The PDK used here is IHP SG13G2 with a modified .lib file: the timing, capacitance and power values were changed, while the .lef, .gds and wire RC files are unchanged. All results below are for the modified .lib, and differ from what the original PDK gives.

**src/rtl/dcache_pkg.sv**
```systemverilog
// rtl/dcache_pkg.sv - shared types, default widths and address field helpers for the data caches
package dcache_pkg;

   typedef enum logic [1:0] {
      IDLE      = 2'd0,
      WRITEBACK = 2'd1,
      FETCH     = 2'd2,
      UPDATE    = 2'd3
   } state_t;

   localparam int DEF_ADDR_W   = 8;
   localparam int DEF_DATA_W   = 8;
   localparam int DEF_OFFSET_W = 2;
   localparam int DEF_INDEX_W  = 2;

   // Helpers work on a zero-extended 32-bit address; callers truncate to the field width.
   function automatic logic [31:0] addr_tag(input logic [31:0] addr, input int index_w,
                                            input int offset_w);
      return addr >> (index_w + offset_w);
   endfunction

   function automatic logic [31:0] addr_index(input logic [31:0] addr, input int index_w,
                                              input int offset_w);
      return (addr >> offset_w) & ((32'd1 << index_w) - 32'd1);
   endfunction

   function automatic logic [31:0] addr_offset(input logic [31:0] addr, input int offset_w);
      return addr & ((32'd1 << offset_w) - 32'd1);
   endfunction

endpackage

```
**src/rtl/dcache_way.sv**
```systemverilog
// rtl/dcache_way.sv - one cache way: valid/dirty/tag/data storage, tag compare and word access
module dcache_way
   import dcache_pkg::*;
#(
   parameter int DATA_W   = DEF_DATA_W,
   parameter int OFFSET_W = DEF_OFFSET_W,
   parameter int INDEX_W  = DEF_INDEX_W,
   parameter int TAG_W    = DEF_ADDR_W - DEF_INDEX_W - DEF_OFFSET_W,
   localparam int BLOCK_W = DATA_W << OFFSET_W,
   localparam int SETS    = 1 << INDEX_W
) (
   input  logic                clock,
   input  logic                reset_n,
   input  logic [INDEX_W-1:0]  index,
   input  logic [TAG_W-1:0]    tag,
   input  logic [OFFSET_W-1:0] offset,
   output logic                hit,
   output logic                valid,
   output logic                dirty,
   output logic [TAG_W-1:0]    stored_tag,
   output logic [BLOCK_W-1:0]  block,
   output logic [DATA_W-1:0]   word,
   input  logic                word_we,
   input  logic [DATA_W-1:0]   word_data,
   input  logic                block_we,
   input  logic [BLOCK_W-1:0]  block_data
);

   logic [SETS-1:0]    valid_q;
   logic [SETS-1:0]    dirty_q;
   logic [TAG_W-1:0]   tag_q  [SETS];
   logic [BLOCK_W-1:0] data_q [SETS];

   always_ff @(posedge clock or negedge reset_n) begin
      if (!reset_n) begin
         valid_q <= '0;
         dirty_q <= '0;
      end else if (block_we) begin
         valid_q[index] <= 1'b1;
         dirty_q[index] <= 1'b0;
      end else if (word_we) begin
         dirty_q[index] <= 1'b1;
      end
   end

   // Tags and data are left uncleared by reset; valid alone qualifies them.
   always_ff @(posedge clock) begin
      if (block_we) begin
         tag_q[index]  <= tag;
         data_q[index] <= block_data;
      end else if (word_we) begin
         data_q[index][32'(offset)*DATA_W +: DATA_W] <= word_data;
      end
   end

   assign valid      = valid_q[index];
   assign dirty      = dirty_q[index];
   assign stored_tag = tag_q[index];
   assign block      = data_q[index];
   assign hit        = valid && (stored_tag == tag);
   assign word       = block[32'(offset)*DATA_W +: DATA_W];

endmodule

```
**src/rtl/dcache_assoc.sv**
```systemverilog
// rtl/dcache_assoc.sv - two-way set-associative write-back, write-allocate data cache with LRU
module dcache_assoc
   import dcache_pkg::*;
#(
   parameter int ADDR_W   = DEF_ADDR_W,
   parameter int DATA_W   = DEF_DATA_W,
   parameter int OFFSET_W = DEF_OFFSET_W,
   parameter int INDEX_W  = DEF_INDEX_W,
   localparam int TAG_W   = ADDR_W - INDEX_W - OFFSET_W,
   localparam int BLOCK_W = DATA_W << OFFSET_W,
   localparam int MADDR_W = ADDR_W - OFFSET_W,
   localparam int SETS    = 1 << INDEX_W
) (
   input  logic               clock,
   input  logic               reset_n,
   input  logic               read,
   input  logic               write,
   input  logic [ADDR_W-1:0]  address,
   input  logic [DATA_W-1:0]  writedata,
   output logic [DATA_W-1:0]  readdata,
   output logic               busywait,
   output logic               mem_read,
   output logic               mem_write,
   output logic [MADDR_W-1:0] mem_address,
   output logic [BLOCK_W-1:0] mem_writedata,
   input  logic [BLOCK_W-1:0] mem_readdata,
   input  logic               mem_busywait
);

   state_t              state;
   logic                victim_q;
   logic [SETS-1:0]     lru_q;

   logic [TAG_W-1:0]    tag;
   logic [INDEX_W-1:0]  index;
   logic [OFFSET_W-1:0] offset;
   logic [MADDR_W-1:0]  block_addr;

   logic [1:0]          hit_w, valid_w, dirty_w, word_we_w, block_we_w;
   logic [TAG_W-1:0]    tag_w   [2];
   logic [BLOCK_W-1:0]  block_w [2];
   logic [DATA_W-1:0]   word_w  [2];

   logic                request, hit, hit_way, victim_sel;

   assign tag        = TAG_W'(addr_tag(32'(address), INDEX_W, OFFSET_W));
   assign index      = INDEX_W'(addr_index(32'(address), INDEX_W, OFFSET_W));
   assign offset     = OFFSET_W'(addr_offset(32'(address), OFFSET_W));
   assign block_addr = address[ADDR_W-1:OFFSET_W];

   for (genvar w = 0; w < 2; w++) begin : g_way
      assign word_we_w[w]  = (state == IDLE) && write && hit_w[w];
      assign block_we_w[w] = (state == UPDATE) && (victim_q == 1'(w));

      dcache_way #(
         .DATA_W   (DATA_W),
         .OFFSET_W (OFFSET_W),
         .INDEX_W  (INDEX_W),
         .TAG_W    (TAG_W)
      ) u_way (
         .clock      (clock),
         .reset_n    (reset_n),
         .index      (index),
         .tag        (tag),
         .offset     (offset),
         .hit        (hit_w[w]),
         .valid      (valid_w[w]),
         .dirty      (dirty_w[w]),
         .stored_tag (tag_w[w]),
         .block      (block_w[w]),
         .word       (word_w[w]),
         .word_we    (word_we_w[w]),
         .word_data  (writedata),
         .block_we   (block_we_w[w]),
         .block_data (mem_readdata)
      );
   end

   assign request  = read | write;
   assign hit      = |hit_w;
   assign hit_way  = hit_w[1];
   assign busywait = request & ~((state == IDLE) & hit);
   assign readdata = (read && hit) ? word_w[hit_way] : '0;

   // Fill empty ways first (way 0 before way 1), otherwise evict the least recently used.
   assign victim_sel = !valid_w[0] ? 1'b0 : (!valid_w[1] ? 1'b1 : lru_q[index]);

   always_ff @(posedge clock or negedge reset_n) begin
      if (!reset_n) begin
         lru_q <= '0;
      end else if ((state == IDLE) && request && hit) begin
         lru_q[index] <= ~hit_way;
      end
   end

   always_ff @(posedge clock or negedge reset_n) begin
      if (!reset_n) begin
         state         <= IDLE;
         victim_q      <= 1'b0;
         mem_read      <= 1'b0;
         mem_write     <= 1'b0;
         mem_address   <= '0;
         mem_writedata <= '0;
      end else begin
         case (state)
            IDLE: begin
               if (request && !hit) begin
                  victim_q <= victim_sel;
                  if (valid_w[victim_sel] && dirty_w[victim_sel]) begin
                     state         <= WRITEBACK;
                     mem_write     <= 1'b1;
                     mem_address   <= {tag_w[victim_sel], index};
                     mem_writedata <= block_w[victim_sel];
                  end else begin
                     state       <= FETCH;
                     mem_read    <= 1'b1;
                     mem_address <= block_addr;
                  end
               end
            end
            WRITEBACK: begin
               if (!mem_busywait) begin
                  state         <= FETCH;
                  mem_write     <= 1'b0;
                  mem_writedata <= '0;
                  mem_read      <= 1'b1;
                  mem_address   <= block_addr;
               end
            end
            FETCH: begin
               if (!mem_busywait) begin
                  state       <= UPDATE;
                  mem_read    <= 1'b0;
                  mem_address <= '0;
               end
            end
            UPDATE: begin
               state <= IDLE;
            end
            default: begin
               state <= IDLE;
            end
         endcase
      end
   end

endmodule

```
**config.mk**
```make
export PLATFORM = ihp-sg13g2
export DESIGN_NAME = dcache_assoc
export DESIGN_NICKNAME = d
export VERILOG_FILES = /design/src/rtl/dcache_pkg.sv /design/src/rtl/dcache_way.sv /design/src/rtl/dcache_assoc.sv
export SDC_FILE = /design/constraint.sdc
export NUM_CORES = 1
export LEC_CHECK = 0
export BUFFER_PORTS_ARGS = -buffer_cell sg13g2_buf_2
export CAP_MARGIN = 10
export CORE_MARGIN = 18
export CORE_UTILIZATION = 45
export DETAILED_ROUTE_END_ITERATION = 8
export GPL_TIMING_DRIVEN = 1
export LIB_FILES = /design/modified/sg13g2_stdcell_typ_1p20V_25C.lib
export PLACE_DENSITY = 0.66
export SLEW_MARGIN = 40
export SYNTH_ARGS = -nofsm -noshare
export SYNTH_HDL_FRONTEND = slang
export SYNTH_SLANG_ARGS = --single-unit
```
**constraint.sdc**
```tcl
create_clock -name clock -period 2.7 [get_ports clock]
set_clock_uncertainty 0.05 [all_clocks]
set_input_delay 0.54 -clock clock [delete_from_list [all_inputs] [get_ports clock]]
set_output_delay 0.54 -clock clock [all_outputs]
set_load 0.05 [all_outputs]
```
**ihp-sg13g2_excerpts/config.mk**
```make
# Excerpt of ihp-sg13g2/config.mk
# The design's config.mk overrides what is set with ?=.
export DONT_USE_CELLS += \
sg13g2_lgcp_1 \
sg13g2_sighold \
sg13g2_slgcp_1 \
sg13g2_dfrbp_2
export CORE_MARGIN ?= 17.5
export PLACE_DENSITY ?= 0.65
export MIN_ROUTING_LAYER    ?= Metal2
export MAX_ROUTING_LAYER    ?= Metal5
```
**ihp-sg13g2_excerpts/tech.lef**
```lef
# Excerpt of ihp-sg13g2/lef/sg13g2_tech.lef
LAYER Metal1
  TYPE ROUTING ;
  DIRECTION HORIZONTAL ;
  PITCH 0.42 ;
  WIDTH 0.16 ;
END Metal1
LAYER Metal2
  TYPE ROUTING ;
  DIRECTION VERTICAL ;
  PITCH 0.48 ;
  WIDTH 0.20 ;
END Metal2
LAYER Metal3
  TYPE ROUTING ;
  DIRECTION HORIZONTAL ;
  PITCH 0.42 ;
  WIDTH 0.20 ;
END Metal3
LAYER Metal4
  TYPE ROUTING ;
  DIRECTION VERTICAL ;
  PITCH 0.48 ;
  WIDTH 0.20 ;
END Metal4
LAYER Metal5
  TYPE ROUTING ;
  DIRECTION HORIZONTAL ;
  PITCH 0.42 ;
  WIDTH 0.20 ;
END Metal5
# Excerpt of ihp-sg13g2/lef/sg13g2_stdcell.lef
SITE CoreSite
  CLASS CORE ;
  SIZE 0.48 BY 3.78 ;
END CoreSite
```
**ihp-sg13g2_excerpts/setRC.tcl**
```tcl
# Excerpt of ihp-sg13g2/setRC.tcl
# Resistance in kohm and capacitance in pF, per um of wire. Final timing uses extracted values instead.
set_layer_rc -layer Metal2 -resistance 2.53519E-03 -capacitance 1.69121E-04
set_layer_rc -layer Metal3 -resistance 1.54329E-03 -capacitance 1.82832E-04
set_layer_rc -layer Metal4 -resistance 6.31424E-04 -capacitance 1.66454E-04
set_layer_rc -layer Metal5 -resistance 6.84051E-04 -capacitance 8.57431E-05
set_wire_rc -signal -resistance 2.07259E-03 -capacitance 1.73072E-04
set_wire_rc -clock -resistance 2.48603E-03 -capacitance 1.44812E-04
```
**ihp-sg13g2_excerpts/modified/cells.lib**
```liberty
/* Modified .lib (not the original IHP SG13G2 values) */
/* Excerpt of the modified library that the flow read. Cells: for some kinds of gate, the type with
   the most instances after synthesis of the first run. Some cells of the worst setup path after
   layout of the first run are included. Some of that path's arcs have their delay table, with only
   the index points near the path's slews and loads. Where several tables fit an arc's edges, the
   slowest sets its delay; tables that set no delay on this path are left out. The other tables are
   samples, cut to their first index points. Everything else is left out. */
/* /design/modified/sg13g2_stdcell_typ_1p20V_25C.lib (modified) */
library (sg13g2_stdcell_typ_1p20V_25C) {
  delay_model : table_lookup;
  capacitive_load_unit (1,pf);
  leakage_power_unit : "1pW";
  time_unit : "1ns";
  voltage_unit : "1V";
  nom_voltage : 1.2;
  power_lut_template (POWER_7x7ds1) {
    variable_1 : input_transition_time;
    variable_2 : total_output_net_capacitance;
  }
  lu_table_template (TIMING_DELAY_7x7ds1) {
    variable_1 : input_net_transition;
    variable_2 : total_output_net_capacitance;
  }
  power_lut_template (passive_POWER_7x1ds1) {
    variable_1 : input_transition_time;
  }
  cell (sg13g2_a22oi_1) {
    area : 10.8486;
    cell_leakage_power : 354.106;
    pin (Y) {
      direction : "output";
      function : "!((A1*A2)+(B1*B2))";
      timing () {
        related_pin : "A1";
        timing_sense : negative_unate;
        timing_type : combinational;
        when : "(A2 * B1)";
        cell_fall (TIMING_DELAY_7x7ds1) {
          index_1 ("0.0186, 0.0966");
          index_2 ("0.001, 0.0234");
          values ( \
            "0.0489377, 0.153637", \
            "0.0836948, 0.19988" \
          );
        }
      }
      internal_power () {
        related_pin : "B2";
        rise_power (POWER_7x7ds1) {
          index_1 ("0.0186, 0.0966, 0.174");
          index_2 ("0.001, 0.0234, 0.039");
          values ( \
            "0.00247893, 0.00271301, 0.00270171", \
            "0.00222526, 0.0024964, 0.00255428", \
            "0.00227546, 0.00247781, 0.00246963" \
          );
        }
      }
    }
    pin (A1) {
      direction : "input";
      capacitance : 0.00344501;
    }
    pin (A2) {
      direction : "input";
      capacitance : 0.00343622;
    }
    pin (B1) {
      direction : "input";
      capacitance : 0.00337204;
    }
    pin (B2) {
      direction : "input";
      capacitance : 0.00334708;
    }
  }
  cell (sg13g2_and2_2) {
    area : 10.8864;
    pin (X) {
      direction : "output";
      function : "(A*B)";
      timing () {
        related_pin : "B";
        timing_sense : positive_unate;
        timing_type : combinational;
        cell_rise (TIMING_DELAY_7x7ds1) {
          index_1 ("0.174, 0.3294");
          index_2 ("0.001, 0.0468");
          values ( \
            "0.198113, 0.30812", \
            "0.248829, 0.363893" \
          );
        }
      }
    }
    pin (A) {
      direction : "input";
      capacitance : 0.00264019;
    }
    pin (B) {
      direction : "input";
      capacitance : 0.00265535;
    }
  }
  cell (sg13g2_and3_1) {
    area : 12.7008;
    cell_leakage_power : 349.056;
    pin (X) {
      direction : "output";
      function : "(A*B*C)";
    }
    pin (A) {
      direction : "input";
      capacitance : 0.00263715;
    }
    pin (B) {
      direction : "input";
      capacitance : 0.00261499;
    }
    pin (C) {
      direction : "input";
      capacitance : 0.00262338;
    }
  }
  cell (sg13g2_buf_1) {
    area : 7.2576;
    cell_leakage_power : 196.364;
    pin (X) {
      direction : "output";
      function : "A";
    }
    pin (A) {
      direction : "input";
      capacitance : 0.00269343;
    }
  }
  cell (sg13g2_buf_4) {
    area : 14.5152;
    pin (X) {
      direction : "output";
      function : "A";
      timing () {
        related_pin : "A";
        timing_sense : positive_unate;
        timing_type : combinational;
        cell_rise (TIMING_DELAY_7x7ds1) {
          index_1 ("0.0186, 0.0966");
          index_2 ("0.001, 0.0936");
          values ( \
            "0.0843266, 0.174302", \
            "0.133949, 0.225331" \
          );
        }
      }
    }
    pin (A) {
      direction : "input";
      capacitance : 0.00440556;
    }
  }
  cell (sg13g2_buf_8) {
    area : 23.5872;
    pin (X) {
      direction : "output";
      function : "A";
      timing () {
        related_pin : "A";
        timing_sense : positive_unate;
        timing_type : combinational;
        cell_rise (TIMING_DELAY_7x7ds1) {
          index_1 ("0.0186, 0.0966, 0.174");
          index_2 ("0.001, 0.1872");
          values ( \
            "0.0664858, 0.153166", \
            "0.111477, 0.199557", \
            "0.140748, 0.231165" \
          );
        }
      }
    }
    pin (A) {
      direction : "input";
      capacitance : 0.0101933;
    }
  }
  cell (sg13g2_dfrbpq_1) {
    area : 48.9888;
    cell_leakage_power : 1306.92;
    pin (Q) {
      direction : "output";
      function : "IQ";
      timing () {
        related_pin : "CLK";
        timing_sense : non_unate;
        timing_type : rising_edge;
        cell_rise (TIMING_DELAY_7x7ds1) {
          index_1 ("0.0186, 0.0966");
          index_2 ("0.001, 0.0234, 0.039");
          values ( \
            "0.24541, 0.347843, 0.415849", \
            "0.304396, 0.407732, 0.47592" \
          );
        }
      }
    }
    pin (CLK) {
      direction : "input";
      capacitance : 0.00321283;
      internal_power () {
        rise_power (passive_POWER_7x1ds1) {
          index_1 ("0.0186, 0.0966, 0.174");
          values ( \
            "0.0151341, 0.0146049, 0.0146411" \
          );
        }
      }
    }
    pin (D) {
      direction : "input";
      capacitance : 0.00164676;
    }
    pin (RESET_B) {
      direction : "input";
      capacitance : 0.00590053;
    }
    ff (IQ,IQN) {
      clear : "RESET_B'";
      clocked_on : "CLK";
      next_state : "D";
    }
  }
  cell (sg13g2_inv_1) {
    area : 5.4432;
    cell_leakage_power : 80.0141;
    pin (Y) {
      direction : "output";
      function : "!(A)";
      timing () {
        related_pin : "A";
        timing_sense : negative_unate;
        timing_type : combinational;
        cell_rise (TIMING_DELAY_7x7ds1) {
          index_1 ("0.0186, 0.0966");
          index_2 ("0.001, 0.0234");
          values ( \
            "0.0215929, 0.0891417", \
            "0.0418251, 0.133748" \
          );
        }
      }
    }
    pin (A) {
      direction : "input";
      capacitance : 0.00266673;
    }
  }
  cell (sg13g2_mux4_1) {
    area : 38.1024;
    cell_leakage_power : 1009;
    pin (X) {
      direction : "output";
      function : "(A0*(!S0*!S1))+(A1*(S0*!S1))+(A2*(!S0*S1))+(A3*(S0*S1))";
      timing () {
        related_pin : "S0";
        timing_sense : negative_unate;
        timing_type : combinational;
        when : "(A2 * !A3 * S1)";
        cell_fall (TIMING_DELAY_7x7ds1) {
          index_1 ("0.0186, 0.0966");
          index_2 ("0.001, 0.0234");
          values ( \
            "0.264976, 0.375059", \
            "0.318822, 0.428714" \
          );
        }
      }
      internal_power () {
        related_pin : "S1";
        rise_power (POWER_7x7ds1) {
          index_1 ("0.0186, 0.0966");
          index_2 ("0.001, 0.0234");
          values ( \
            "0.0105598, 0.0109847", \
            "0.0109764, 0.011491" \
          );
        }
      }
    }
    pin (A0) {
      direction : "input";
      capacitance : 0.00286587;
    }
    pin (A1) {
      direction : "input";
      capacitance : 0.00284253;
    }
    pin (A2) {
      direction : "input";
      capacitance : 0.00286448;
    }
    pin (A3) {
      direction : "input";
      capacitance : 0.00292809;
    }
    pin (S0) {
      direction : "input";
      capacitance : 0.00849624;
    }
    pin (S1) {
      direction : "input";
      capacitance : 0.00516859;
    }
  }
  cell (sg13g2_nand2b_1) {
    area : 9.072;
    cell_leakage_power : 165.917;
    pin (Y) {
      direction : "output";
      function : "!(!A_N*B)";
    }
    pin (A_N) {
      direction : "input";
      capacitance : 0.00291483;
    }
    pin (B) {
      direction : "input";
      capacitance : 0.00393298;
    }
  }
  cell (sg13g2_nand2b_2) {
    area : 14.5152;
    pin (Y) {
      direction : "output";
      function : "!(!A_N*B)";
      timing () {
        related_pin : "A_N";
        timing_sense : positive_unate;
        timing_type : combinational;
        cell_fall (TIMING_DELAY_7x7ds1) {
          index_1 ("0.0966, 0.174");
          index_2 ("0.001, 0.0468");
          values ( \
            "0.149312, 0.27649", \
            "0.181218, 0.309961" \
          );
        }
      }
    }
    pin (A_N) {
      direction : "input";
      capacitance : 0.00285958;
    }
    pin (B) {
      direction : "input";
      capacitance : 0.00730036;
    }
  }
  cell (sg13g2_nor2_1) {
    area : 7.2576;
    cell_leakage_power : 207.309;
    pin (Y) {
      direction : "output";
      function : "!(A+B)";
      timing () {
        related_pin : "A";
        timing_sense : negative_unate;
        timing_type : combinational;
        cell_rise (TIMING_DELAY_7x7ds1) {
          index_1 ("0.0186, 0.0966, 0.174");
          index_2 ("0.001, 0.0234, 0.039");
          values ( \
            "0.0704725, 0.290501, 0.441329", \
            "0.110226, 0.342787, 0.494123", \
            "0.131826, 0.388409, 0.541676" \
          );
        }
      }
    }
    pin (A) {
      direction : "input";
      capacitance : 0.00282783;
    }
    pin (B) {
      direction : "input";
      capacitance : 0.00271473;
    }
  }
  cell (sg13g2_o21ai_1) {
    area : 9.072;
    cell_leakage_power : 333.063;
    pin (Y) {
      direction : "output";
      function : "!((A1+A2)*B1)";
      timing () {
        related_pin : "A1";
        timing_sense : negative_unate;
        timing_type : combinational;
        cell_rise (TIMING_DELAY_7x7ds1) {
          index_1 ("0.0186, 0.0966");
          index_2 ("0.001, 0.0234");
          values ( \
            "0.0795414, 0.266116", \
            "0.113464, 0.304678" \
          );
        }
      }
    }
    pin (A1) {
      direction : "input";
      capacitance : 0.00306811;
    }
    pin (A2) {
      direction : "input";
      capacitance : 0.00303995;
    }
    pin (B1) {
      direction : "input";
      capacitance : 0.00292076;
    }
  }
  cell (sg13g2_or2_1) {
    area : 9.072;
    cell_leakage_power : 173.491;
    pin (X) {
      direction : "output";
      function : "(A+B)";
      timing () {
        related_pin : "A";
        timing_sense : positive_unate;
        timing_type : combinational;
        cell_rise (TIMING_DELAY_7x7ds1) {
          index_1 ("0.0186, 0.0966");
          index_2 ("0.001, 0.0234");
          values ( \
            "0.0648217, 0.140692", \
            "0.10756, 0.184032" \
          );
        }
      }
    }
    pin (A) {
      direction : "input";
      capacitance : 0.00239469;
    }
    pin (B) {
      direction : "input";
      capacitance : 0.00222821;
    }
  }
  cell (sg13g2_tiehi) {
    area : 7.2576;
    cell_leakage_power : 138.778;
    pin (L_HI) {
      direction : "output";
      function : "1";
    }
  }
  cell (sg13g2_xnor2_1) {
    area : 14.5152;
    cell_leakage_power : 492.761;
    pin (Y) {
      direction : "output";
      function : "!(A^B)";
      timing () {
        related_pin : "B";
        timing_sense : non_unate;
        timing_type : combinational;
        cell_rise (TIMING_DELAY_7x7ds1) {
          index_1 ("0.0186, 0.0966, 0.174");
          index_2 ("0.001, 0.0234");
          values ( \
            "0.0697672, 0.266711", \
            "0.11165, 0.32001", \
            "0.137917, 0.370736" \
          );
        }
      }
    }
    pin (A) {
      direction : "input";
      capacitance : 0.00742076;
    }
    pin (B) {
      direction : "input";
      capacitance : 0.00671657;
    }
  }
}
```
(results with the modified .lib)
### Yosys cells after proc, flatten, opt, wreduce, memory -nomap -nowiden

Memory sizes are Yosys's and may differ from the RTL's.
Index checks and enable logic that the tools add are counted.

| operators by class | value |
|---|---|
| add/sub/neg operators | 1 |
| order comparisons | 5 |
| equality and inequality tests | 10 |
| shifts and indexed selects | 4 |
| multiplexer cells | 129 |
| bitwise gates (word level) | 79 |
| reductions and logical operators | 25 |

Operators with widths:

| kind | number |
|---|---|
| two-way mux 32 bit | 8 |
| two-way mux 1 bit | 90 |
| bitwise OR 1 bit | 65 |
| case mux 32 bit (2 select lines) | 1 |
| variable part select 32 x 6 -> 8 bit | 2 |
| negator 5 -> 34 bit | 1 |
| variable shift 8 x 34 -> 32 bit, first input constant | 1 |
| variable part select 8 x 34 -> 32 bit | 1 |
| two-way mux 8 bit | 4 |
| two-way mux 4 bit | 7 |
| two-way mux 6 bit | 4 |
| case mux 6 bit (3 select lines) | 1 |
| bitwise OR 4 bit | 4 |
| logical AND 1 bit | 13 |
| binary-select mux 1 bit (select 2 bit) | 5 |
| bitwise AND 4 bit | 2 |
| == test 4 bit | 2 |
| two-way mux 2 bit | 4 |
| case mux 2 bit (4 select lines) | 1 |
| AND reduction 4 bit | 2 |
| inequality test 2 bit, second input constant | 3 |
| nonzero test 2 bit | 3 |
| AND reduction 5 bit | 1 |
| bitwise mux 4 bit | 1 |
| other kinds (20) | 27 |

| storage, ports and cells | value |
|---|---|
| flip-flop bits (word level) | 63 |
| bits in writable memories | 288 |
| input bits | 53 |
| output and inout bits | 49 |
| word-level logic and storage cells | 268 |
| memories kept | 4 |

Memories:

| memory | words | bits a word | read ports | clocked after Yosys merged registers in | wr ports | RTL line | text |
|---|---|---|---|---|---|---|---|
| g_way[0].u_way.data_q | 4 | 32 | 1 | 0 | 1 | dcache_way.sv:32 | `logic [BLOCK_W-1:0] data_q [SETS];` |
| g_way[1].u_way.data_q | 4 | 32 | 1 | 0 | 1 | dcache_way.sv:32 |  |
| g_way[0].u_way.tag_q | 4 | 4 | 1 | 0 | 1 | dcache_way.sv:31 | `logic [TAG_W-1:0] tag_q [SETS];` |
| g_way[1].u_way.tag_q | 4 | 4 | 1 | 0 | 1 | dcache_way.sv:31 |  |

### Logic depth before layout (Yosys ltp)

Gate-level depths: netlist of the first run.

| logic depth | value |
|---|---|
| word-level depth | 11 |
| depth in mapped cells | 12 |
| gate-level depth less buffers | 6 |

### By module

From an unflattened synthesis of the first run, not the netlist that was laid out.

| second synthesis, totals | value |
|---|---|
| cells, all modules | 1205 |
| area, all modules | 32039.9 sq um |

Modules (own cells, without submodules):

| module | times used | cells an instance | area each (sq um) | seq. area each (sq um) |
|---|---|---|---|---|
| dcache_way (g_way[0].u_way) | 1 | 464 | 13448.3 | 7446.3 |
| dcache_way (g_way[1].u_way) | 1 | 461 | 13335.8 | 7446.3 |
| dcache_assoc | 1 | 280 | 5255.7 | 2302.5 |

### Worst setup path after synthesis of the first run

OpenSTA, ideal clock, no wires.

| path | value |
|---|---|
| kind | input -> output |
| from | input port address[2] |
| to | output port readdata[1] |
| arrival | 2.431 ns |
| data required time | 2.110 ns |
| slack | -0.321 ns |
| stages on the path | 8 |
| path buffers | 4 |
| cells stage by stage | buf_16 buf_8 buf_1 buf_1 mux4_1 mux4_1 nand2_1 a21oi_1 |

| between the ends | value |
|---|---|
| word-level cells in the longest chain between the ends | 8 |
| elaborated cells on any way between the ends | 21 |
| classes of those cells | 2 x eq/ne; 2 x shift; 8 x mux; 1 x bitwise; 4 x reduce/logical; 4 x memory |

RTL lines:

| item | RTL line | text |
|---|---|---|
| start: declaration | dcache_assoc.sv:18 | `input logic [ADDR_W-1:0] address,` |
| branches (longest 7 deep; another with memory (4 x 32 bit)) | -- |  |
| two-way mux 8 bit * | dcache_assoc.sv:83 | `assign readdata = (read && hit) ? word_w[hit_way] : '0;` |
| end: declaration | dcache_assoc.sv:20 | `output logic [DATA_W-1:0] readdata,` |

Mark *: on every way between the ends. The select of a mux whose other input is x is not followed.

### Worst setup path after layout of the first run

| path | value |
|---|---|
| from | input port address[2] |
| to | output port readdata[0] |

The elaborated chain is that of the path after synthesis.

### Use of the excerpt's cells after synthesis of the first run

Instances and area:

| cell type | number | total area (sq um) |
|---|---|---|
| dfrbpq_1 | 351 | 17195.1 |
| inv_1 | 268 | 1458.8 |
| a22oi_1 | 259 | 2809.8 |
| buf_1 | 156 | 1132.2 |
| o21ai_1 | 104 | 943.5 |
| mux4_1 | 94 | 3581.6 |
| nand2b_1 | 72 | 653.2 |
| and3_1 | 33 | 419.1 |
| nor2_1 | 25 | 181.4 |
| buf_4 | 11 | 159.7 |
| or2_1 | 9 | 81.6 |
| xnor2_1 | 6 | 87.1 |
| buf_8 | 2 | 47.2 |
| tiehi | 1 | 7.3 |
| types not in the excerpt (20) | 300 | 3721.3 |
| total | 1691 | 32478.9 |

### Cell delays on the worst setup path of the routed design of the first run

Loads are pin plus wire capacitance. Wire resistance can move a delay away from a plain table lookup.

| start of the path | value |
|---|---|
| kind | input -> output |
| input arrival | 0.5400 ns |

Arc by arc:

| cell type | timing arc | transitions | wire delay to the input (ns) | slew at the input (ns) | output load (pF) | cell delay (ns) |
|---|---|---|---|---|---|---|
| buf_4 | A->X | rise->rise | 0.0001 | 0.0002 | 0.0605 | 0.1298 |
| buf_8 | A->X | rise->rise | 0.0010 | 0.0884 | 0.0348 | 0.1226 |
| mux4_1 | S0->X | rise->fall | 0.0003 | 0.0389 | 0.0129 | 0.3374 |
| xnor2_1 | B->Y | fall->rise | 0.0002 | 0.0927 | 0.0164 | 0.2521 |
| and2_2 | B->X | rise->rise | 0.0002 | 0.2434 | 0.0193 | 0.2654 |
| a22oi_1 | A1->Y | rise->fall | 0.0004 | 0.0836 | 0.0076 | 0.1114 |
| nand2b_2 | A_N->Y | fall->fall | 0.0000 | 0.1074 | 0.0127 | 0.1863 |
| buf_8 | A->X | fall->fall | 0.0001 | 0.0650 | 0.0775 | 0.1311 |
| a21oi_2 | B1->Y | fall->rise | 0.0047 | 0.0542 | 0.0154 | 0.1061 |
| buf_8 | A->X | rise->rise | 0.0003 | 0.0994 | 0.0599 | 0.1394 |

| at the end point | value |
|---|---|
| arrival | 2.3312 ns |
| data required time | 2.1100 ns |
| slack | -0.2212 ns |

(results with the modified .lib)
==> results.ini, run 1 <==
[status]
status = finished with violations
violations = setup timing

[yosys]
ys_ff_latch = 351
synth.avg_cell_area_um2 = 19.2
mappedNetlistArea_mm2 = 0.0325
synth_cells = 1691
yosysUniqueCellTypes = 34
yosys_warnings = 1
ys_seq_area_share_pct = 52.9
yosys_most_used_dff = dfrbpq_1

[pwr]
sw_frac_of_total_pct = 21.0
switchingPower_mw = 5.79
p_int_mw = 21.8
pwr_density_cell_mw_per_mm2 = 682
leakage_nw = 5170
power_frac_comb_pct = 25.4
p_clk_share_pct = 21.9
vdd_drop_max_uv = 13100
power_frac_seq_pct = 52.7
power_mw = 27.6

[global_routing]
grtUsageTotal_pct = 10.8
grt_pass1_wl_mm = 114
grt_pass1_vias = 14700
antenna_found_initial = 0
grt_max_degree = 9
gr-total-overflow = 0

[timing]
tns_ns = -1.84
rsz0062_at_grt = yes
slew_headroom_pct = 81.2
fmax_mhz = 342
finalHoldViolations = 0
finalSetupViolCount = 9
fin_crit_ns = 2.92
worst_pin_slew_ns = 0.472
finalWorstSetupSlack_ns = -0.221
report.final.slew_viol_count = 0
fin_crit_sh_pct = 108
hold_slack_ns = 0.356
drv_fanout = 0

[floorplan]
dieArea_mm2 = 0.0928
fp.coreArea_mm2 = 0.0710
rows = 70
die_x_um = 305
die_h_um = 305
n_tap_cell = 0
start_util_pct = 45.8
ios = 102

[place]
hpwl_mm = 60.8
place_area_mm2 = 0.0375
dp_cells = 2205
numPortBuffers = 101
gp_congestion = 0.524

[worst_setup_path]
arrival_ns = 2.33
worstReg2RegEnd = g_way[0].u_way.data_q[0][27]
critPathKind = in -> out
reg2reg_from = g_way[0].u_way.tag_q[3][2]
worstPathMaxFanout = 8
worstPathRequired_ns = 2.11
reg2regPathDepth = 9
end_kind = primary output
r2r_slack_ns = 0.07
worstSetupStartpointType = primary input

[routing]
wirelength_mm = 78.3
dr.first_iter.drc_count = 1132
vias_per_cell = 6.35
wire_per_inst_um = 34.0
vias = 14600
post-route-drc-count = 0
dr.pass1.iters = 5
postRouteAntennaNets = 0

[final_layout]
fin_nets = 2349
finalInstanceArea_mm2 = 0.0405
final_cells = 2299
area_growth_pct = 24.6
fill_cells = 3639
ff_latch_area_mm2 = 0.0172
drive_gt1_share_pct = 17.6
final_common_cell = dfrbpq_1
n_antenna_cell = 0
layout_common_cells = dfrbpq_1 (344), tiehi (288), inv_1 (268)
multiInputGateArea_mm2 = 0.0119

[clock_tree]
cts_tree = done
clock_sinks = 351
clockBufferDepth = 3
numCtsBuffers = 53
h-tree-depth = 3
clk_pin_slew_ns = 0.03
postCtsHoldBufs = 0
cts_root_buf = buf_8
clock_latency_ns = 0.44

[flow_run]
cap_viol_max_count = 0

[worst_hold_path]
hold-path-endpoint = state[0]
hold_class = in -> reg
worstHoldStart = mem_busywait
whs_path_depth = 2

critical path, stage by stage:
cell      delay [ns]
buf_4           0.13
buf_8           0.12
mux4_1          0.34
xnor2_1         0.25
and2_2          0.27
a22oi_1         0.11
nand2b_2        0.19
buf_8           0.13
a21oi_2         0.11
buf_8           0.14
metrics by stage:
stage | setup slack [ns] | utilization [%]
after floorplan | 0.0135 | -
after global placement | -0.392 | 52.7
after detailed placement | -0.683 | 52.8
after CTS | -0.221 | 56.8
after global routing | -0.342 | 57.0
final | -0.221 | 57.0
cell type report:
type	count	area share [%]
sequential	351	42.5
inverter	268	3.60
clock buffer	58	5.93
tie	288	5.16
multi-input combinational	832	29.3
timing repair buffer	502	13.5
cell usage after synthesis, types with 3 or more instances:
cell        n  area [um2]
a22oi_1   259        2810
and3_1     33         419
nor2_1     25         181
inv_1     268        1460
a21o_1     34         432
nand4_1     6        65.3
mux2_1     74        1340
a21oi_1    25         227
nor4_2      3        65.3
buf_2      68         617
nor3_2      7         114
or2_1       9        81.6
xnor2_1     6        87.1
nor2b_1     4        36.3
buf_4      11         160
a221oi_1    8         116
o21ai_1   104         943
mux4_1     94        3580
nor3_1     11        99.8
nand3_1     8        72.6
buf_1     156        1130
and2_1      8        72.6
or3_1       4        50.8
dfrbpq_1  351       17200
nand2_1    31         225
nand2b_1   72         653
what timing repair did:
item / in CTS / in global routing
pin swaps: 7 / 24
setup buffers: 28 / 15
endpoints found under the setup margin: 46 / 258
resized for setup: 40 / 20
registers in the layout, summed over array words and instances (netlist names):
| name | count |
|---|---|
| mem_writedata | 32 |
| g_way.u_way.dirty_q | 8 |
| g_way.u_way.data_q | 256 |
| mem_address | 6 |
| g_way.u_way.tag_q | 32 |
| lru_q | 4 |
| victim_q | 1 |
| mem_read | 1 |
| state | 2 |
| g_way.u_way.valid_q | 8 |
| mem_write | 1 |
kinds of logic (layout without fill, tap and decap cells):
logic type | Yosys count | count (layout) | share of synthesized area (%)
flip-flops | 351 | 351 | 52.9
multiplexers | 168 | 168 | 15.2
AO/OA/AOI/OAI | 430 | 430 | 13.9
buffers and inverters | 507 | 828 | 10.8
AND/OR/NAND/NOR | 226 | 226 | 6.78
other | 1 | 288 | 0.0223
XOR/XNOR | 8 | 8 | 0.358
how the worst max path moves through the flow:
stage	endpoint	start
floorplan	readdata[0]	address[3]
global placement	g_way[0].u_way.data_q[0][27]	address[2]
detailed placement	mem_writedata[5]	address[2]
CTS	readdata[7]	g_way[0].u_way.tag_q[2][1]
global route	readdata[6]	g_way[1].u_way.tag_q[3][0]
finish	readdata[0]	address[2]
per-layer routing:
metal / global-route usage [%] / wire, um
Metal5: 0.117 / 406
Metal3: 16.4 / 33300
Metal4: 0.982 / 5440
Metal2: 26.9 / 39100
power groups by stage:
stage	sequential (mW)	clock (mW)	combinational, mW
after global routing	14.7	6.23	7.51
after global placement	14.6	0	6.49
after CTS	14.5	6.04	6.87
final	14.5	6.04	7.02
after floorplan	14.6	0	4.11
after detailed placement	14.6	0	6.60
(Power assumes the default switching activity.)
==> run 2, diff against run 1 <==
--- a/config.mk
+++ b/config.mk
@@ -5,6 +5,7 @@
 export SDC_FILE = /design/constraint.sdc
 export NUM_CORES = 1
 export LEC_CHECK = 0
+export ABC_AREA = 1
 export BUFFER_PORTS_ARGS = -buffer_cell sg13g2_buf_2
 export CAP_MARGIN = 10
 export CORE_MARGIN = 18
@@ -12,7 +13,7 @@
 export DETAILED_ROUTE_END_ITERATION = 8
 export GPL_TIMING_DRIVEN = 1
 export LIB_FILES = /design/modified/sg13g2_stdcell_typ_1p20V_25C.lib
-export PLACE_DENSITY = 0.66
+export PLACE_DENSITY = 0.65
 export SLEW_MARGIN = 40
 export SYNTH_ARGS = -nofsm -noshare
 export SYNTH_HDL_FRONTEND = slang
(results with the modified .lib)
==> results.ini, run 2 <==
[routing]
wirelength_mm = 86.4  ; +10%
post-route-drc-count = 0  ; unchanged
wire_per_inst_um = 26.7  ; -22%
postRouteAntennaNets = 0  ; unchanged
vias = 17900  ; +23%
dr.first_iter.drc_count = 1120  ; -1.1%
vias_per_cell = 5.53  ; -13%
dr.pass1.iters = 7  ; +2

[yosys]
synth_top_area_cell = dfrbpq_1
mappedNetlistArea_mm2 = 0.0364  ; +12%
synth_top_area_share_pct = 47.2  ; -5.7 points
synthMuxAreaShare_pct = 0  ; -15 points
synth_common_cells = nand2_1 (1079), dfrbpq_1 (351), nand2_2 (315), o21ai_1 (154), inv_1 (102)
ys_ff_latch = 351  ; unchanged
yosys_warnings = 1  ; unchanged
synth_cells = 2523  ; +49%
synth_area_leaders = dfrbpq_1 (47%), nand2_1 (22%), nand2_2 (9.4%), o21ai_1 (3.8%), nand4_1 (2.4%)
ys_seq_area_share_pct = 47.2  ; -5.7 points
synth_compound_gate_area_share_pct = 5.80  ; -8.1 points
yosysMostFrequentCell = nand2_1
synth_comb_area_leader = simple AND/OR/NAND/NOR gates
yosys_most_used_dff = dfrbpq_1
yosysUniqueCellTypes = 28  ; -18%
synth-simple-area-share_pct = 36.3  ; +30 points
synth-xor-area-share_pct = 0  ; -0.36 points
synth.avg_cell_area_um2 = 14.4  ; -25%

[timing]
report.final.slew_viol_count = 0  ; unchanged
tns_ns = -22.22  ; -20.38 ns
drv_fanout = 0  ; unchanged
finalSetupViolCount = 238  ; +229
finalWorstSetupSlack_ns = -0.469  ; -0.248 ns
fin_crit_ns = 3.17  ; +0.248 ns
finalHoldViolations = 0  ; unchanged
fin_crit_sh_pct = 117  ; +9.2 points
rsz0062_at_grt = yes
hold_slack_ns = 0.381  ; +0.0253 ns
fmax_mhz = 316  ; -7.8%
slew_headroom_pct = 69.1  ; -12 points
worst_pin_slew_ns = 0.775  ; +0.303 ns

[worst_setup_path]
worstSetupStartpointType = primary input
cpMaxStageDelayCell = nand3_1
worstPathRequired_ns = 2.11  ; about the same
critPathKind = in -> out
critPathMostFrequentCell = buf_8
max_stage_delay_ns = 0.22  ; -0.12 ns
arrival_ns = 2.58  ; +0.25 ns
crit_chain = buf_16 -> nor2_2 -> buf_8 -> buf_1 -> buf_2 -> buf_8 -> buf_4 -> buf_1 -> nand2_1 -> nand4_1 -> nand2_1 -> nand4_1 -> nand2b_1 -> nand3_1 -> inv_2 -> buf_8
r2r_slack_ns = -0.14  ; -0.21 ns
worstPathMaxFanout = 8  ; unchanged
end_kind = primary output
reg2reg_from = g_way[1].u_way.tag_q[0][3]
startpoint = address[2]

[pwr]
leakage_nw = 5590  ; +8.2%
pwr_density_cell_mw_per_mm2 = 602  ; -12%
vdd_drop_max_uv = 33100  ; +150%
power_mw = 27.7  ; +0.23%

[clock_tree]
cts_root_buf = buf_16
cts_tree = done
clock_latency_ns = 0.37  ; -0.07 ns
clockBufferDepth = 3  ; unchanged
h-tree-depth = 3  ; unchanged
numCtsBuffers = 53  ; unchanged
clock_sinks = 351  ; unchanged
clk_pin_slew_ns = 0.03  ; about the same

[final_layout]
fin_nets = 3289  ; +40%
fill_cells = 4437  ; +22%
final_util_pct = 57.1  ; +0.060 points
layout_common_cells = nand2_1 (1016), nand2_2 (378), dfrbpq_1 (351)
largest_reg_flops = 256  ; unchanged
reg.largest.list = g_way.u_way.data_q x256, g_way.u_way.tag_q x32, mem_writedata x32
finalInstanceArea_mm2 = 0.0460  ; +14%
n_antenna_cell = 0  ; unchanged
area_growth_pct = 26.3
final_common_cell = nand2_1
top_register = g_way.u_way.data_q
final_cells = 3239  ; +41%
drive_gt1_share_pct = 26.3  ; +8.7 points

[place]
place_area_mm2 = 0.0416  ; +11%
dp_slack_ns = -0.691  ; -0.00782 ns
hpwl_mm = 67.9  ; +12%
gp_congestion = 0.547  ; +4.4%
numPortBuffers = 101  ; unchanged
dp_cells = 3138  ; +42%

[worst_hold_path]
hold_class = reg -> reg
worstHoldStart = g_way[1].u_way.valid_q[1]

[floorplan]
dieArea_mm2 = 0.103  ; +11%
rows = 75  ; +7.1%
ios = 102  ; unchanged
die_h_um = 320  ; +5.2%
start_util_pct = 45.2  ; -0.56 points
n_tap_cell = 0  ; unchanged
die_x_um = 320  ; +5.2%
fp.coreArea_mm2 = 0.0806  ; +13%

[global_routing]
grtUsageTotal_pct = 10.9  ; +0.12 points
grt_max_degree = 9  ; unchanged
grt_pass1_wl_mm = 129  ; +13%
grt_pass1_vias = 18100  ; +23%
antenna_found_initial = 0  ; unchanged
gr-total-overflow = 0  ; unchanged

[status]
status = finished with violations
violations = setup timing

[flow_run]
cap_viol_max_count = 0  ; unchanged

## run 2: changes by cell type after synthesis, sizes merged, moves of 53 or more
cell	before	now
mux4	94	0
nand2	31	1394
inv	268	144
nand4	6	79
a22oi	259	1
mux2	74	0
nand2b	72	19
## run 2: worst max-delay path, delay by kind of cell
family | cells | cell delay [ns]
buf+inv | 9 | 1.08
simple gates | 7 | 0.94
## run 2: power by group
part           internal, mW  total (mW)  switching (mW)
logic                  2.75        6.07            3.32
clock network          4.70        6.49            1.79
registers              14.1        15.1           0.963
## run 2: area by class of cell
class | count | area (um2) | share of cell area [%]
flip-flops and latches | 351 | 17200 | 37.4
multi-input cells | 1830 | 15600 | 33.9
repair buffers | 568 | 6970 | 15.2
clock buffers | 58 | 2590 | 5.64
tie cells | 288 | 2090 | 4.55
inverters | 144 | 1540 | 3.35
## run 2: final timing paths
path | to | cells past startpoint
max | readdata[3] | 16
min | g_way[1].u_way.valid_q[1] | 2
max reg2reg | mem_address[5] | 26
min reg2reg | g_way[1].u_way.valid_q[1] | 2
max in group asynchronous | mem_writedata[7] | 3
min in group asynchronous | lru_q[3] | 1
## run 2: what timing repair did
action,4_1_cts,5_1_grt
setup endpoints to repair,194,283
hold buffers,0,0
hold endpoints to repair,0,0
resized for setup,27,167
setup buffers,24,22
pin swaps,18,48
## run 2: cells by family after synthesis
kind of cell,count (synthesis)
buf+inv,341
other cells,1
compound gates,229
flops,351
simple gates,1601
## run 2: routing by layer
layer	part of all wire, %	routed length [um]	track usage [%]
Metal5	0.071	61	0
Metal3	44	38200	17.5
Metal4	4.2	3620	0.237
Metal2	52	44500	26.8
==> run 3, diff against run 2 <==
--- a/config.mk
+++ b/config.mk
@@ -8,7 +8,6 @@
 export ABC_AREA = 1
 export BUFFER_PORTS_ARGS = -buffer_cell sg13g2_buf_2
 export CAP_MARGIN = 10
-export CORE_MARGIN = 18
 export CORE_UTILIZATION = 45
 export DETAILED_ROUTE_END_ITERATION = 8
 export GPL_TIMING_DRIVEN = 1
(results with the modified .lib)
==> results.ini, run 3 (synthesis gave the netlist of run 2 again) <==
[status]
violations = setup timing
status = finished with violations

[final_layout]
reg.largest.list = g_way.u_way.data_q x256, g_way.u_way.tag_q x32, mem_writedata x32
final_common_cell = nand2_1
layout_common_cells = nand2_1 (1040), nand2_2 (354), dfrbpq_1 (351)
finalInstanceArea_mm2 = 0.0461  ; +0.28%
n_antenna_cell = 0  ; unchanged
drive_gt1_share_pct = 26.3  ; -0.081 points
largest_reg_flops = 256  ; unchanged
area_growth_pct = 26.6
top_register = g_way.u_way.data_q
fin_nets = 3299  ; +0.30%

[global_routing]
antenna_found_initial = 0  ; unchanged
grt_max_degree = 9  ; unchanged
grt_pass1_vias = 18000  ; -0.63%
grtUsageTotal_pct = 10.8  ; -0.15 points
grt_pass1_wl_mm = 127  ; -1.8%
gr-total-overflow = 0  ; unchanged

[routing]
vias_per_cell = 5.50  ; -0.69%
postRouteAntennaNets = 0  ; unchanged
post-route-drc-count = 0  ; unchanged
dr.first_iter.drc_count = 1001  ; -11%
wl_metal4_mm = 3.92  ; +8.1%
vias = 17900  ; -0.38%
wl_metal3_mm = 37.5  ; -1.9%
highest_layer = Metal5
wire_per_inst_um = 26.3  ; -1.5%
wirelength_mm = 85.4  ; -1.2%
dr.pass1.iters = 5  ; -2
wl_metal2_mm = 43.9  ; -1.3%

[clock_tree]
cts_root_buf = buf_16
postCtsHoldBufs = 0  ; unchanged
cts_tree = done
h-tree-depth = 3  ; unchanged
clock_latency_ns = 0.37  ; about the same
clock_sinks = 351  ; unchanged
clockBufferDepth = 3  ; unchanged
clk_pin_slew_ns = 0.03  ; about the same
numCtsBuffers = 53  ; unchanged

[floorplan]
die_h_um = 319  ; -0.31%
rows = 74  ; -1.3%
fp.coreArea_mm2 = 0.0795  ; -1.3%
dieArea_mm2 = 0.102  ; -0.62%
die_x_um = 319  ; -0.31%
start_util_pct = 45.8  ; +0.61 points
ios = 102  ; unchanged
n_tap_cell = 0  ; unchanged

[worst_setup_path]
worstSetupStartpointType = primary input
worstPathRequired_ns = 2.11  ; about the same
worstPathMaxFanout = 5  ; -3
cpMaxStageDelayCell = nand3_1
worst-path-buf-inv = 8  ; -1
cpLargestDelayFamily = buffers and inverters
max_stage_delay_ns = 0.21  ; about the same
critPathMostFrequentCell = buf_8
arrival_ns = 2.57  ; about the same
crit_chain = buf_16 -> nor2_2 -> buf_8 -> nand2_2 -> o21ai_1 -> buf_1 -> nor2_2 -> a21oi_2 -> nand2_1 -> inv_1 -> nand3_1 -> buf_8 -> a21oi_2 -> buf_8 -> nand3_1 -> inv_2 -> buf_8
critPathKind = in -> out
end_kind = primary output

[timing]
slew_headroom_pct = 79.5  ; +10 points
drv_fanout = 0  ; unchanged
rsz0062_at_grt = yes
report.final.slew_viol_count = 0  ; unchanged
finalWorstSetupSlack_ns = -0.463  ; +0.00600 ns
worst_pin_slew_ns = 0.514  ; -0.261 ns
fin_crit_sh_pct = 117  ; -0.22 points
fin_crit_ns = 3.16  ; -0.00600 ns
finalHoldViolations = 0  ; unchanged
fmax_mhz = 316  ; +0.19%
tns_ns = -22.25  ; -0.0263 ns
finalSetupViolCount = 143  ; -40%

[flow_run]
cap_viol_max_count = 0  ; unchanged

[place]
place_area_mm2 = 0.0417  ; +0.32%
gp_congestion = 0.546  ; -0.13%
dp_slack_ns = -0.564  ; +0.127 ns
numPortBuffers = 101  ; unchanged
hpwl_mm = 67.3  ; -0.86%

[pwr]
pwr_density_cell_mw_per_mm2 = 602  ; about the same
vdd_drop_max_uv = 51100  ; +54%
power_mw = 27.7  ; +0.26%
leakage_nw = 5420  ; -3.2%

[worst_hold_path]
hold_class = reg -> reg

-- run 3: changes by cell type in the layout (fill, tap and decap cells not counted), moves of 5 or more --
| cell | previous run | this run |
|---|---|---|
| nand2_1 | 1016 | 1040 |
| nand2_2 | 378 | 354 |
| inv_8 | 17 | 25 |
| buf_1 | 217 | 210 |
| buf_2 | 149 | 156 |
| buf_4 | 100 | 107 |
| inv_16 | 17 | 10 |
| a21oi_1 | 66 | 61 |
| a21oi_2 | 7 | 12 |
| buf_16 | 65 | 70 |
-- run 3: worst reg2reg max path, delay by kind of cell (launching register included) --
family                 cells  stage delay, ns
and+or+nand+nor            6            0.62
buffers and inverters     10            1.17
DFF                        1            0.27
AOI/OAI and AO/OA          3            0.42
-- run 3: per-layer routing --
metal / vias up / global-route usage (%)
Metal4: 10 / 0.321
Metal3: 472 / 17.4
Metal1: 9259 / -
Metal2: 8117 / 26.2
Metal5: - / 0
-- run 3: repair_timing --
action                                  CTS  global route
endpoints found under the setup margin  154           305
pin swaps                                18            47
gates resized for setup                  82           105
gates cloned                              0             0
setup buffers                            30            34
-- run 3: through the flow --
step                      hold slack (ns)  std cells  util (%)
after floorplan                     0.337       2810         -
after global placement              0.359       3138      52.5
after detailed placement            0.364       3138      52.5
after CTS                           0.339       3225      56.9
after global routing                0.355       3249      58.0
final                               0.379       3249      58.0
-- run 3: final timing paths --
check	depth (start not counted)	endpoint	from	slack [ns]
min in group asynchronous	1	state[1]	reset_n	0.50
max	17	readdata[6]	address[2]	-0.46
max in group asynchronous	3	mem_writedata[15]	reset_n	1.42
max reg2reg	19	g_way[1].u_way.data_q[2][7]	g_way[1].u_way.valid_q[1]	-0.03
min	2	g_way[0].u_way.valid_q[3]	g_way[0].u_way.valid_q[3]	0.38
min reg2reg	2	g_way[0].u_way.valid_q[3]	g_way[0].u_way.valid_q[3]	0.38
-- run 3: layout make-up --
class	count	area (um2)
clock buffers	58	2590
fillers	4367	33400
inverters	144	1430
multi-input cells	1830	15500
flip-flops and latches	351	17200
tie cells	288	2090
repair buffers	578	7270
-- run 3: power by group --
part	switching, mW	internal (mW)
Sequential	0.947	14.1
Combinational	3.33	2.82
Clock	1.80	4.70
